===== config.mk =====
export PLATFORM = asap7
export DESIGN_NAME = load_store_unit
export DESIGN_NICKNAME = d
export VERILOG_FILES = /design/src/rtl/lsu_pkg.sv /design/src/rtl/lsu_lane.sv /design/src/rtl/load_store_unit.sv
export SDC_FILE = /design/constraint.sdc
export NUM_CORES = 1
export LEC_CHECK = 0
export BUFFER_PORTS_ARGS = -buffer_cell BUFx2_ASAP7_75t_R
export CAP_MARGIN = 20
export CORE_AREA = 0.5 0.5 15.4 15.6
export CORNER = BC
export CTS_BUF_LIST = BUFx4_ASAP7_75t_R
export DETAILED_ROUTE_END_ITERATION = 8
export DIE_AREA = 0 0 15.9 16.1
export PLACE_DENSITY = 0.85
export SLEW_MARGIN = 10
export SYNTH_ARGS = -nofsm -noshare
export SYNTH_HDL_FRONTEND = slang
export SYNTH_SLANG_ARGS = --single-unit

===== constraint.sdc =====
# times in ps, capacitances in fF
create_clock -name clk -period 610 [get_ports clk]
set_input_delay 61 -clock clk [delete_from_list [all_inputs] [get_ports clk]]
set_output_delay 61 -clock clk [all_outputs]
set_load 2 [all_outputs]

===== src/rtl/lsu_pkg.sv =====
// Shared definitions for the load/store unit: RV32 size codes and FSM encoding.
// Latency: n/a (constants and a combinational helper only).
// Backpressure: n/a.
package lsu_pkg;

  localparam logic [2:0] LSU_B  = 3'b000;
  localparam logic [2:0] LSU_H  = 3'b001;
  localparam logic [2:0] LSU_W  = 3'b010;
  localparam logic [2:0] LSU_BU = 3'b100;
  localparam logic [2:0] LSU_HU = 3'b101;

  typedef enum logic [2:0] {
    ST_IDLE    = 3'd0,
    ST_RD_REQ  = 3'd1,
    ST_RD_WAIT = 3'd2,
    ST_WR_REQ  = 3'd3,
    ST_WR_WAIT = 3'd4
  } lsu_state_t;

  // Halfwords must be 2-byte aligned and words 4-byte aligned; bytes never trap.
  function automatic logic is_misaligned(input logic [2:0] funct3, input logic [1:0] byte_off);
    logic mis;
    mis = 1'b0;
    case (funct3)
      LSU_H, LSU_HU: mis = byte_off[0];
      LSU_W:         mis = (byte_off != 2'b00);
      default:       mis = 1'b0;
    endcase
    return mis;
  endfunction

endpackage


===== src/rtl/lsu_lane.sv =====
// Byte-lane steering: load extraction/extension and sub-word store merge.
// Latency: purely combinational.
// Backpressure: none; outputs follow inputs.
module lsu_lane
  import lsu_pkg::*;
(
  input  logic [2:0]  funct3,
  input  logic [1:0]  byte_off,
  input  logic [31:0] word_in,
  input  logic [31:0] store_data,
  output logic [31:0] load_data,
  output logic [31:0] merged_word
);

  logic [7:0]  byte_sel;
  logic [15:0] half_sel;

  // Pick the addressed byte/half out of the memory word and extend it for loads.
  always_comb begin
    byte_sel  = word_in[{byte_off, 3'b000} +: 8];
    half_sel  = byte_off[1] ? word_in[31:16] : word_in[15:0];
    load_data = word_in;
    case (funct3)
      LSU_B:   load_data = {{24{byte_sel[7]}}, byte_sel};
      LSU_BU:  load_data = {24'h0, byte_sel};
      LSU_H:   load_data = {{16{half_sel[15]}}, half_sel};
      LSU_HU:  load_data = {16'h0, half_sel};
      default: load_data = word_in;
    endcase
  end

  // Overlay the low store bits onto the addressed lane of the word just read.
  always_comb begin
    merged_word = word_in;
    case (funct3)
      LSU_B, LSU_BU: merged_word[{byte_off, 3'b000} +: 8] = store_data[7:0];
      LSU_H, LSU_HU: begin
        if (byte_off[1]) merged_word[31:16] = store_data[15:0];
        else             merged_word[15:0]  = store_data[15:0];
      end
      default:       merged_word = store_data;
    endcase
  end

endmodule


===== src/rtl/load_store_unit.sv =====
// Data-memory initiator: one load/store at a time, sub-word stores via read-modify-write.
// Latency: load/SW done 3 cycles after accept, SB/SH 5, misaligned 1; +1 per missing response.
// Backpressure: lsu_busy blocks new commands; WAIT states hold the strobe until response or timeout.
module load_store_unit
  import lsu_pkg::*;
#(
  parameter int TIMEOUT_CYCLES = 255
) (
  input  logic        clk,
  input  logic        rst_n,
  input  logic        lsu_req,
  input  logic        lsu_we,
  input  logic [2:0]  lsu_funct3,
  input  logic [31:0] lsu_addr,
  input  logic [31:0] lsu_wdata,
  output logic        lsu_busy,
  output logic        lsu_done,
  output logic [31:0] lsu_rdata,
  output logic        lsu_misaligned,
  output logic        lsu_error,
  output logic        memory_read,
  output logic        memory_write,
  output logic [31:0] address,
  output logic [31:0] write_data,
  input  logic [31:0] read_data,
  input  logic        response
);

  localparam logic [7:0] TIMEOUT_LAST = 8'(TIMEOUT_CYCLES - 1);

  lsu_state_t  state, state_nxt;
  logic        cmd_we;
  logic [2:0]  cmd_funct3;
  logic [1:0]  cmd_off;
  logic [31:0] cmd_wdata;
  logic [7:0]  wait_cnt;
  logic        accept, misaligned_req, word_store_req;
  logic        in_wait, timed_out, rd_hit, wr_hit;
  logic [31:0] lane_load, lane_merge;

  assign accept         = (state == ST_IDLE) && lsu_req;
  assign misaligned_req = is_misaligned(lsu_funct3, lsu_addr[1:0]);
  assign word_store_req = lsu_we && (lsu_funct3 == LSU_W);
  assign in_wait        = (state == ST_RD_WAIT) || (state == ST_WR_WAIT);
  assign timed_out      = in_wait && !response && (wait_cnt == TIMEOUT_LAST);
  assign rd_hit         = (state == ST_RD_WAIT) && response;
  assign wr_hit         = (state == ST_WR_WAIT) && response;

  lsu_lane u_lane (
    .funct3      (cmd_funct3),
    .byte_off    (cmd_off),
    .word_in     (read_data),
    .store_data  (cmd_wdata),
    .load_data   (lane_load),
    .merged_word (lane_merge)
  );

  // State register.
  always_ff @(posedge clk or negedge rst_n) begin
    if (!rst_n) state <= ST_IDLE;
    else        state <= state_nxt;
  end

  // Next state; response is only trusted in WAIT since it may echo the previous strobe.
  always_comb begin
    state_nxt = state;
    case (state)
      ST_IDLE: begin
        if (accept && !misaligned_req)
          state_nxt = word_store_req ? ST_WR_REQ : ST_RD_REQ;
      end
      ST_RD_REQ:  state_nxt = ST_RD_WAIT;
      ST_RD_WAIT: begin
        if (response)       state_nxt = cmd_we ? ST_WR_REQ : ST_IDLE;
        else if (timed_out) state_nxt = ST_IDLE;
      end
      ST_WR_REQ:  state_nxt = ST_WR_WAIT;
      ST_WR_WAIT: begin
        if (response || timed_out) state_nxt = ST_IDLE;
      end
      default:    state_nxt = ST_IDLE;
    endcase
  end

  // Strobes decode straight from state so an async reset drops them at once.
  always_comb begin
    memory_read  = (state == ST_RD_REQ) || (state == ST_RD_WAIT);
    memory_write = (state == ST_WR_REQ) || (state == ST_WR_WAIT);
    lsu_busy     = (state != ST_IDLE);
  end

  // WAIT-cycle counter, restarted by the REQ state preceding each WAIT.
  always_ff @(posedge clk or negedge rst_n) begin
    if (!rst_n)                                       wait_cnt <= 8'h0;
    else if (state == ST_RD_REQ || state == ST_WR_REQ) wait_cnt <= 8'h0;
    else if (in_wait)                                 wait_cnt <= wait_cnt + 8'h1;
  end

  // Command latch, word address and the word to be written.
  always_ff @(posedge clk or negedge rst_n) begin
    if (!rst_n) begin
      cmd_we     <= 1'b0;
      cmd_funct3 <= 3'b000;
      cmd_off    <= 2'b00;
      cmd_wdata  <= 32'h0;
      address    <= 32'h0;
      write_data <= 32'h0;
    end else if (accept) begin
      cmd_we     <= lsu_we;
      cmd_funct3 <= lsu_funct3;
      cmd_off    <= lsu_addr[1:0];
      cmd_wdata  <= lsu_wdata;
      address    <= {lsu_addr[31:2], 2'b00};
      if (word_store_req) write_data <= lsu_wdata;
    end else if (rd_hit && cmd_we) begin
      write_data <= lane_merge;
    end
  end

  // Completion pulse with status; load data is only replaced on a successful load.
  always_ff @(posedge clk or negedge rst_n) begin
    if (!rst_n) begin
      lsu_done       <= 1'b0;
      lsu_misaligned <= 1'b0;
      lsu_error      <= 1'b0;
      lsu_rdata      <= 32'h0;
    end else begin
      lsu_done       <= 1'b0;
      lsu_misaligned <= 1'b0;
      lsu_error      <= 1'b0;
      if (accept && misaligned_req) begin
        lsu_done       <= 1'b1;
        lsu_misaligned <= 1'b1;
      end
      if (rd_hit && !cmd_we) begin
        lsu_done  <= 1'b1;
        lsu_rdata <= lane_load;
      end
      if (wr_hit) lsu_done <= 1'b1;
      if (timed_out) begin
        lsu_done  <= 1'b1;
        lsu_error <= 1'b1;
      end
    end
  end

endmodule


==> qor.txt, run 1 <==
Rel. slew slack - 0.432
Simple-Gate Fraction of Synth Area - 0.156
Crit path largest cell delay - 70 ps
Setup crit start - state[1]$_DFFE_PN0P_
commonest cells in the netlist - DFFASRHQNx1 (146), INVx1 (124), AO21x1 (112)
clock root buffer - BUFx4
RSZ-0062 raised after global routing - no
hold buffer count at CTS - 0
Synth area leader - DFFASRHQNx1
CP Max Fanout - 65
post_cts resized - 0
number of synthesis warnings - 1
Seq/Total Area, Yosys - 0.460
largest net degree at the start of global routing - 84
synthesized instance count - 859
largest family of logic cells by synthesized area - compound AO/OA/AOI/OAI gates
Pleak - 0.0678 µW
total wire length - 2.81 mm
async set-reset flop share out of synthesis - 1.00
DP Cell Count - 1,255
drt first-iter violations - 239
post-synthesis compound-gate area fraction - 0.282
vias in the first global route - 8,445
H-tree depth - 4
power density over cell area - 14,400 nW/µm²
count leader, synth - DFFASRHQNx1
share of the synthesized area in the top cell type - 0.460
Max Clk Rate - 2.25 GHz
CTS tree - built
first-pass GRT wire length - 4.31 mm
Critical Path Sink Type - flop
wire length per cell - 2.18 µm
crit share post-route - 0.728
average cell area after synthesis - 0.140 µm²
XOR/XNOR Fraction of Synth Area - 0.00666
number of synthesized register bits - 146
setup violators final - 0
outcome - completed
Tightest Pin Transition - 182 ps
M4 wire length - 415 µm
Worst Slack Setup Final - 166 ps
clk sink count - 146
Period minus WS final - 444 ps
CP Depth - 7
M3 wire len - 1.41 mm
Worst Reg-to-Reg Cells - 7
Setup Skew - 5.28 ps
Synth area leaders - DFFASRHQNx1 (46%), AO21x1 (8.1%), INVx1 (4.5%), NAND2x1 (4.4%), AND3x1 (4.1%)
non-filler cells, final - 1,291
Final GP Congestion - 0.573
vias per std cell - 7.38
die width - 15.9 µm
IO Pins - 206
First-pass DRT Iterations - 5
post-synthesis cell type count - 36
total gr overflow - 0
Num CTS Buffers - 17
setup TNS - 0 ps
core area - 221 µm²
Required @ worst endpoint - 653 ps
Clk pin slew, worst setup/hold paths - 23 ps
Setup Buffers After CTS - 0
WP buf/inv - 2
DRC - 0
Adder-Cell Fraction of Synth Area - 0
n_diodes - 0
Die ar. - 256 µm²
CP top delay family - simple AND/OR/NAND/NOR gates
Cell Chain, Critical Path - AND3x1 > BUFx3 > AND2x4 > AO21x1 > BUFx3 > OA211x2 > AOI22x1
clock latency on the worst-skew pair - 58 ps
via count - 9,533
Critical-path top delay cell - DFFASRHQNx1
Max-Cap Viols - 0
Chip Height - 16.1 µm
Max Root-Sink Buffers - 2
Hold WC Path Type - in -> async
area grow syn2layout - 21.5%
Crit path arrival time - 487 ps
Main synth FF type - DFFASRHQNx1
Detail Placement HPWL - 2.05 mm
fin. max-slew vios - 0
Worst VDD drop - 0.00373 V
Worst path most repeated cell - BUFx3
Pwr Total - 2110 µW
Final Hold Viols - 0
Synth Cell Area - 120 µm²
Rows - 55
M2 wire length - 875 µm
crit path kind - reg -> reg
nets - 1,272
initial core utilization - 0.546
RR Startpoint - state[1]$_DFFE_PN0P_
Worst setup SP type - flop
ANT nets after route - 0
All-Layer GR Usage - 0.132
DP Worst Slack - 215 ps
I/O Buffers - 203
share of cells above drive strength 1 - 0.301
-- registers in the layout (all words and copies together) (netlist names), 2 cells and up --
signal      cells
address        30
cmd_off         2
lsu_rdata      32
state           3
write_data     32
cmd_funct3      3
cmd_wdata      32
wait_cnt        8
-- layout make-up --
type | count | area (µm²)
Tie cell | 148 | 6.47
Fill cell | 1163 | 74.3
Multi-Input combinational cell | 516 | 53.6
Timing Repair Buffer | 214 | 16.7
Clock buffer | 17 | 1.74
Sequential cell | 146 | 55.3
Tap cell | 110 | 3.21
Clock inverter | 15 | 3.73
Inverter | 125 | 5.48
-- path summary, 6_finish.rpt --
path / endpoint / slack [ps]
hold reg to reg: lsu_rdata[0]$_DFFE_PN0P_ / 38
hold / removal: lsu_rdata[18]$_DFFE_PN0P_ / 14
setup / recovery: write_data[19]$_DFFE_PN0P_ / 166
setup reg to reg: write_data[19]$_DFFE_PN0P_ / 166
min in group clk: cmd_wdata[12]$_DFFE_PN0P_ / 16
max in group asynchronous: cmd_wdata[31]$_DFFE_PN0P_ / 448
-- worst reg2reg max path, delay by kind of cell (launching register included) --
family	cells	stage delay (ps)
AOI/OAI and AO/OA	3	168
and+or+nand+nor	2	111
buffers and inverters	2	81
DFF	1	70
-- stage by stage --
step / cell area (µm²) / util / hold slack (ps)
2_1_floorplan: 127 / - / 36.2
3_3_place_gp: 140 / 0.633 / 37.1
3_5_place_dp: 140 / 0.634 / 37.6
4_1_cts: 145 / 0.659 / 13.6
5_1_grt: 146 / 0.663 / 10.9
6_report: 146 / 0.663 / 13.9
-- where the power goes --
| part | switching, µW | internal, µW | total [µW] |
|---|---|---|---|
| Clock | 173 | 93.2 | 266 |
| Sequential | 141 | 592 | 733 |
| Combinational | 590 | 521 | 1110 |
| Total | 904 | 1210 | 2110 |
-- placed cells by master (no fill, tap or decap), types with 2 or more instances in the layout --
cell / count
OAI22x1: 15
XOR2x2: 4
AND4x1: 10
BUFx16f: 3
OR2x2: 13
TIEHIx1: 146
AO21x1: 112
OR3x1: 18
AND3x1: 57
INVx1: 124
AOI21x1: 9
BUFx4: 17
OR4x1: 2
INVx5: 6
AO22x1: 10
AO32x1: 6
AO221x1: 18
OAI21x1: 39
AND2x2: 25
BUFx2: 203
TIELOx1: 2
OA21x2: 25
OA22x2: 7
NOR2x1: 20
CKINVDCx6p67: 8
BUFx3: 6
NAND2x1: 59
OA211x2: 29
AOI22x1: 31
DFFASRHQNx1: 146
-- logic make-up (layout without fill, tap and decap cells) --
kind of cell           after synthesis  in the layout
AO/OA/AOI/OAI                      302            302
AND/OR/NAND/NOR                    209            209
buffers and inverters              195            371
flip-flops                         146            146
XOR/XNOR                             5              5
other                                2            148
-- routing by layer --
metal | global-route usage | share of wire
M4 | 0.0447 | 0.15
M6 | 0 | 0
M5 | 0.0367 | 0.038
M3 | 0.267 | 0.50
M7 | 0 | 0
M2 | 0.303 | 0.31
(Power assumes the default switching activity.)
==> run 2, diff against run 1 <==
==> constraint.sdc (replaced) <==
# times in ps, capacitances in fF
create_clock -name clk -period 460 [get_ports clk]
set_input_delay 46 -clock clk [delete_from_list [all_inputs] [get_ports clk]]
set_output_delay 46 -clock clk [all_outputs]
set_load 2 [all_outputs]
==> qor.txt, run 2 (synthesis gave the netlist of run 1 again) <==
outcome - completed
setup violators final - 0
nets - 1,300
power density over cell area - 18,800 nW/µm²
total wire length - 2.79 mm
core area - 221 µm²
Largest regs - cmd_wdata: 32 flops, lsu_rdata: 32 flops, write_data: 32 flops
IO Pins - 206
Rows - 55
Pleak - 0.0682 µW
RR Startpoint - state[1]$_DFFE_PN0P_
clock latency on the worst-skew pair - 59 ps
crit path kind - reg -> reg
Chip Height - 16.1 µm
Max-Cap Viols - 0
Tightest Pin Transition - 192 ps
vias in the first global route - 8,777
Final Hold Viols - 0
Period minus WS final - 312 ps
Hold Path End - cmd_wdata[8]$_DFFE_PN0P_
FF+latch area - 55.3 µm²
via count - 9,506
Critical Path Sink Type - flop
Rel. slew slack - 0.400
Required @ worst endpoint - 503 ps
initial core utilization - 0.546
Max Root-Sink Buffers - 2
Clk pin slew, worst setup/hold paths - 23 ps
I/O Buffers - 203
area grow syn2layout - 23.0%
Final GP Congestion - 0.577
Hold Crit Start - lsu_wdata[8]
Critical R2R Capture - write_data[17]$_DFFE_PN0P_
setup TNS - 0 ps
Num CTS Buffers - 17
Worst setup SP type - flop
Crit path arrival time - 354 ps
Worst VDD drop - 0.00648 V
n_diodes - 0
non-filler cells, final - 1,319
CTS tree - built
share of cells above drive strength 1 - 0.317
largest net degree at the start of global routing - 55
Hold WC Path Type - in -> reg
First-pass DRT Iterations - 5
FF-to-FF setup slack - 148 ps
Hold Path Stages - 2
drt first-iter violations - 319
first-pass GRT wire length - 4.35 mm
commonest non-fill, non-tap cell in the layout - BUFx2
DRC - 0
die width - 15.9 µm
Cell Chain, Critical Path - AND3x1 > AND2x4 > AO21x1 > BUFx6f > OA211x2 > AOI22x1
fill count - 1,136
Worst Reg-to-Reg Cells - 6
clk sink count - 146
H-tree depth - 4
fin. max-slew vios - 0
Setup Skew - 5.82 ps
CP Max Fanout - 39
vias per std cell - 7.21
DP Cell Count - 1,260
crit share post-route - 0.677
RSZ-0062 raised after global routing - no
Die ar. - 256 µm²
Detail Placement HPWL - 2.09 mm
clock root buffer - BUFx4
ANT nets after route - 0
most frequent cells in the layout - BUFx2 (229), DFFASRHQNx1 (146), TIEHIx1 (146)
WHS - 3.16 ps
wire length per cell - 2.11 µm
Max Clk Rate - 3.21 GHz
Multi-input gate area - 53.6 µm²
total gr overflow - 0
Setup crit start - state[1]$_DFFE_PN0P_
All-Layer GR Usage - 0.133
Critical-path top delay cell - DFFASRHQNx1
post_cts resized - 0
Crit path largest cell delay - 70 ps
==> run 2: what timing repair did <==
action | 4_1_cts | 5_1_grt
setup buffers | 0 | 0
endpoints found under the hold margin | 41 | 14
hold buffers | 13 | 14
endpoints found under the setup margin | 0 | 0
==> run 2: power by group <==
group | total [µW] | leakage (µW) | internal [µW] | switching (µW)
Clock | 347 | 0.00281 | 122 | 225
Combinational | 1470 | 0.0485 | 685 | 789
Sequential | 962 | 0.0169 | 785 | 177
Total | 2780 | 0.0682 | 1590 | 1190
==> run 2: per-layer routing <==
| metal | vias to the layer above | share of wire | wire, µm | GRT usage |
|---|---|---|---|---|
| M7 | - | 0 | 0 | 0 |
| M5 | 2 | 0.029 | 82 | 0.0293 |
| M4 | 123 | 0.14 | 398 | 0.0444 |
| M2 | 5113 | 0.32 | 884 | 0.312 |
| M6 | 0 | 0.00036 | 1 | 0 |
| M3 | 805 | 0.51 | 1420 | 0.270 |
| M1 | 3463 | - | - | - |
==> run 2: area by class of cell <==
| type | instances | area share |
|---|---|---|
| clock buffer | 17 | 0.0117 |
| clock inverter | 15 | 0.0260 |
| inverter | 125 | 0.0370 |
| multi-input combinational | 516 | 0.362 |
| sequential | 146 | 0.374 |
| tap | 110 | 0.0217 |
| tie | 148 | 0.0437 |
| timing repair buffer | 242 | 0.124 |
==> run 2: how the worst max path moves through the flow <==
stage / end / slack (ps) / cells after the start
6_report: write_data[17]$_DFFE_PN0P_ / 148 / 6
5_1_grt: lsu_busy / 137 / 4
4_1_cts: lsu_busy / 149 / 4
3_5_place_dp: write_data[16]$_DFFE_PN0P_ / 162 / 5
3_3_place_gp: write_data[23]$_DFFE_PN0P_ / 164 / 5
2_1_floorplan: wait_cnt[6]$_DFFE_PN0P_ / 255 / 6
==> run 2: metrics by stage <==
| stage | utilization | total power (µW) | instance area (µm²) | worst slack (ps) |
|---|---|---|---|---|
| detailed placement | 0.637 | 2430 | 141 | 162 |
| floorplan | - | 2140 | 127 | 255 |
| CTS | 0.667 | 2770 | 147 | 149 |
| global placement | 0.635 | 2410 | 140 | 164 |
| finish | 0.671 | 2780 | 148 | 148 |
| global route | 0.671 | 2870 | 148 | 137 |
==> run 2: critical path, delay by kind of cell, from the launching register on <==
kind | cells | cell delay [ps]
AO/OA/AOI/OAI | 3 | 91
AND/OR/NAND/NOR | 2 | 83
flip-flops | 1 | 70
buffers and inverters | 1 | 18
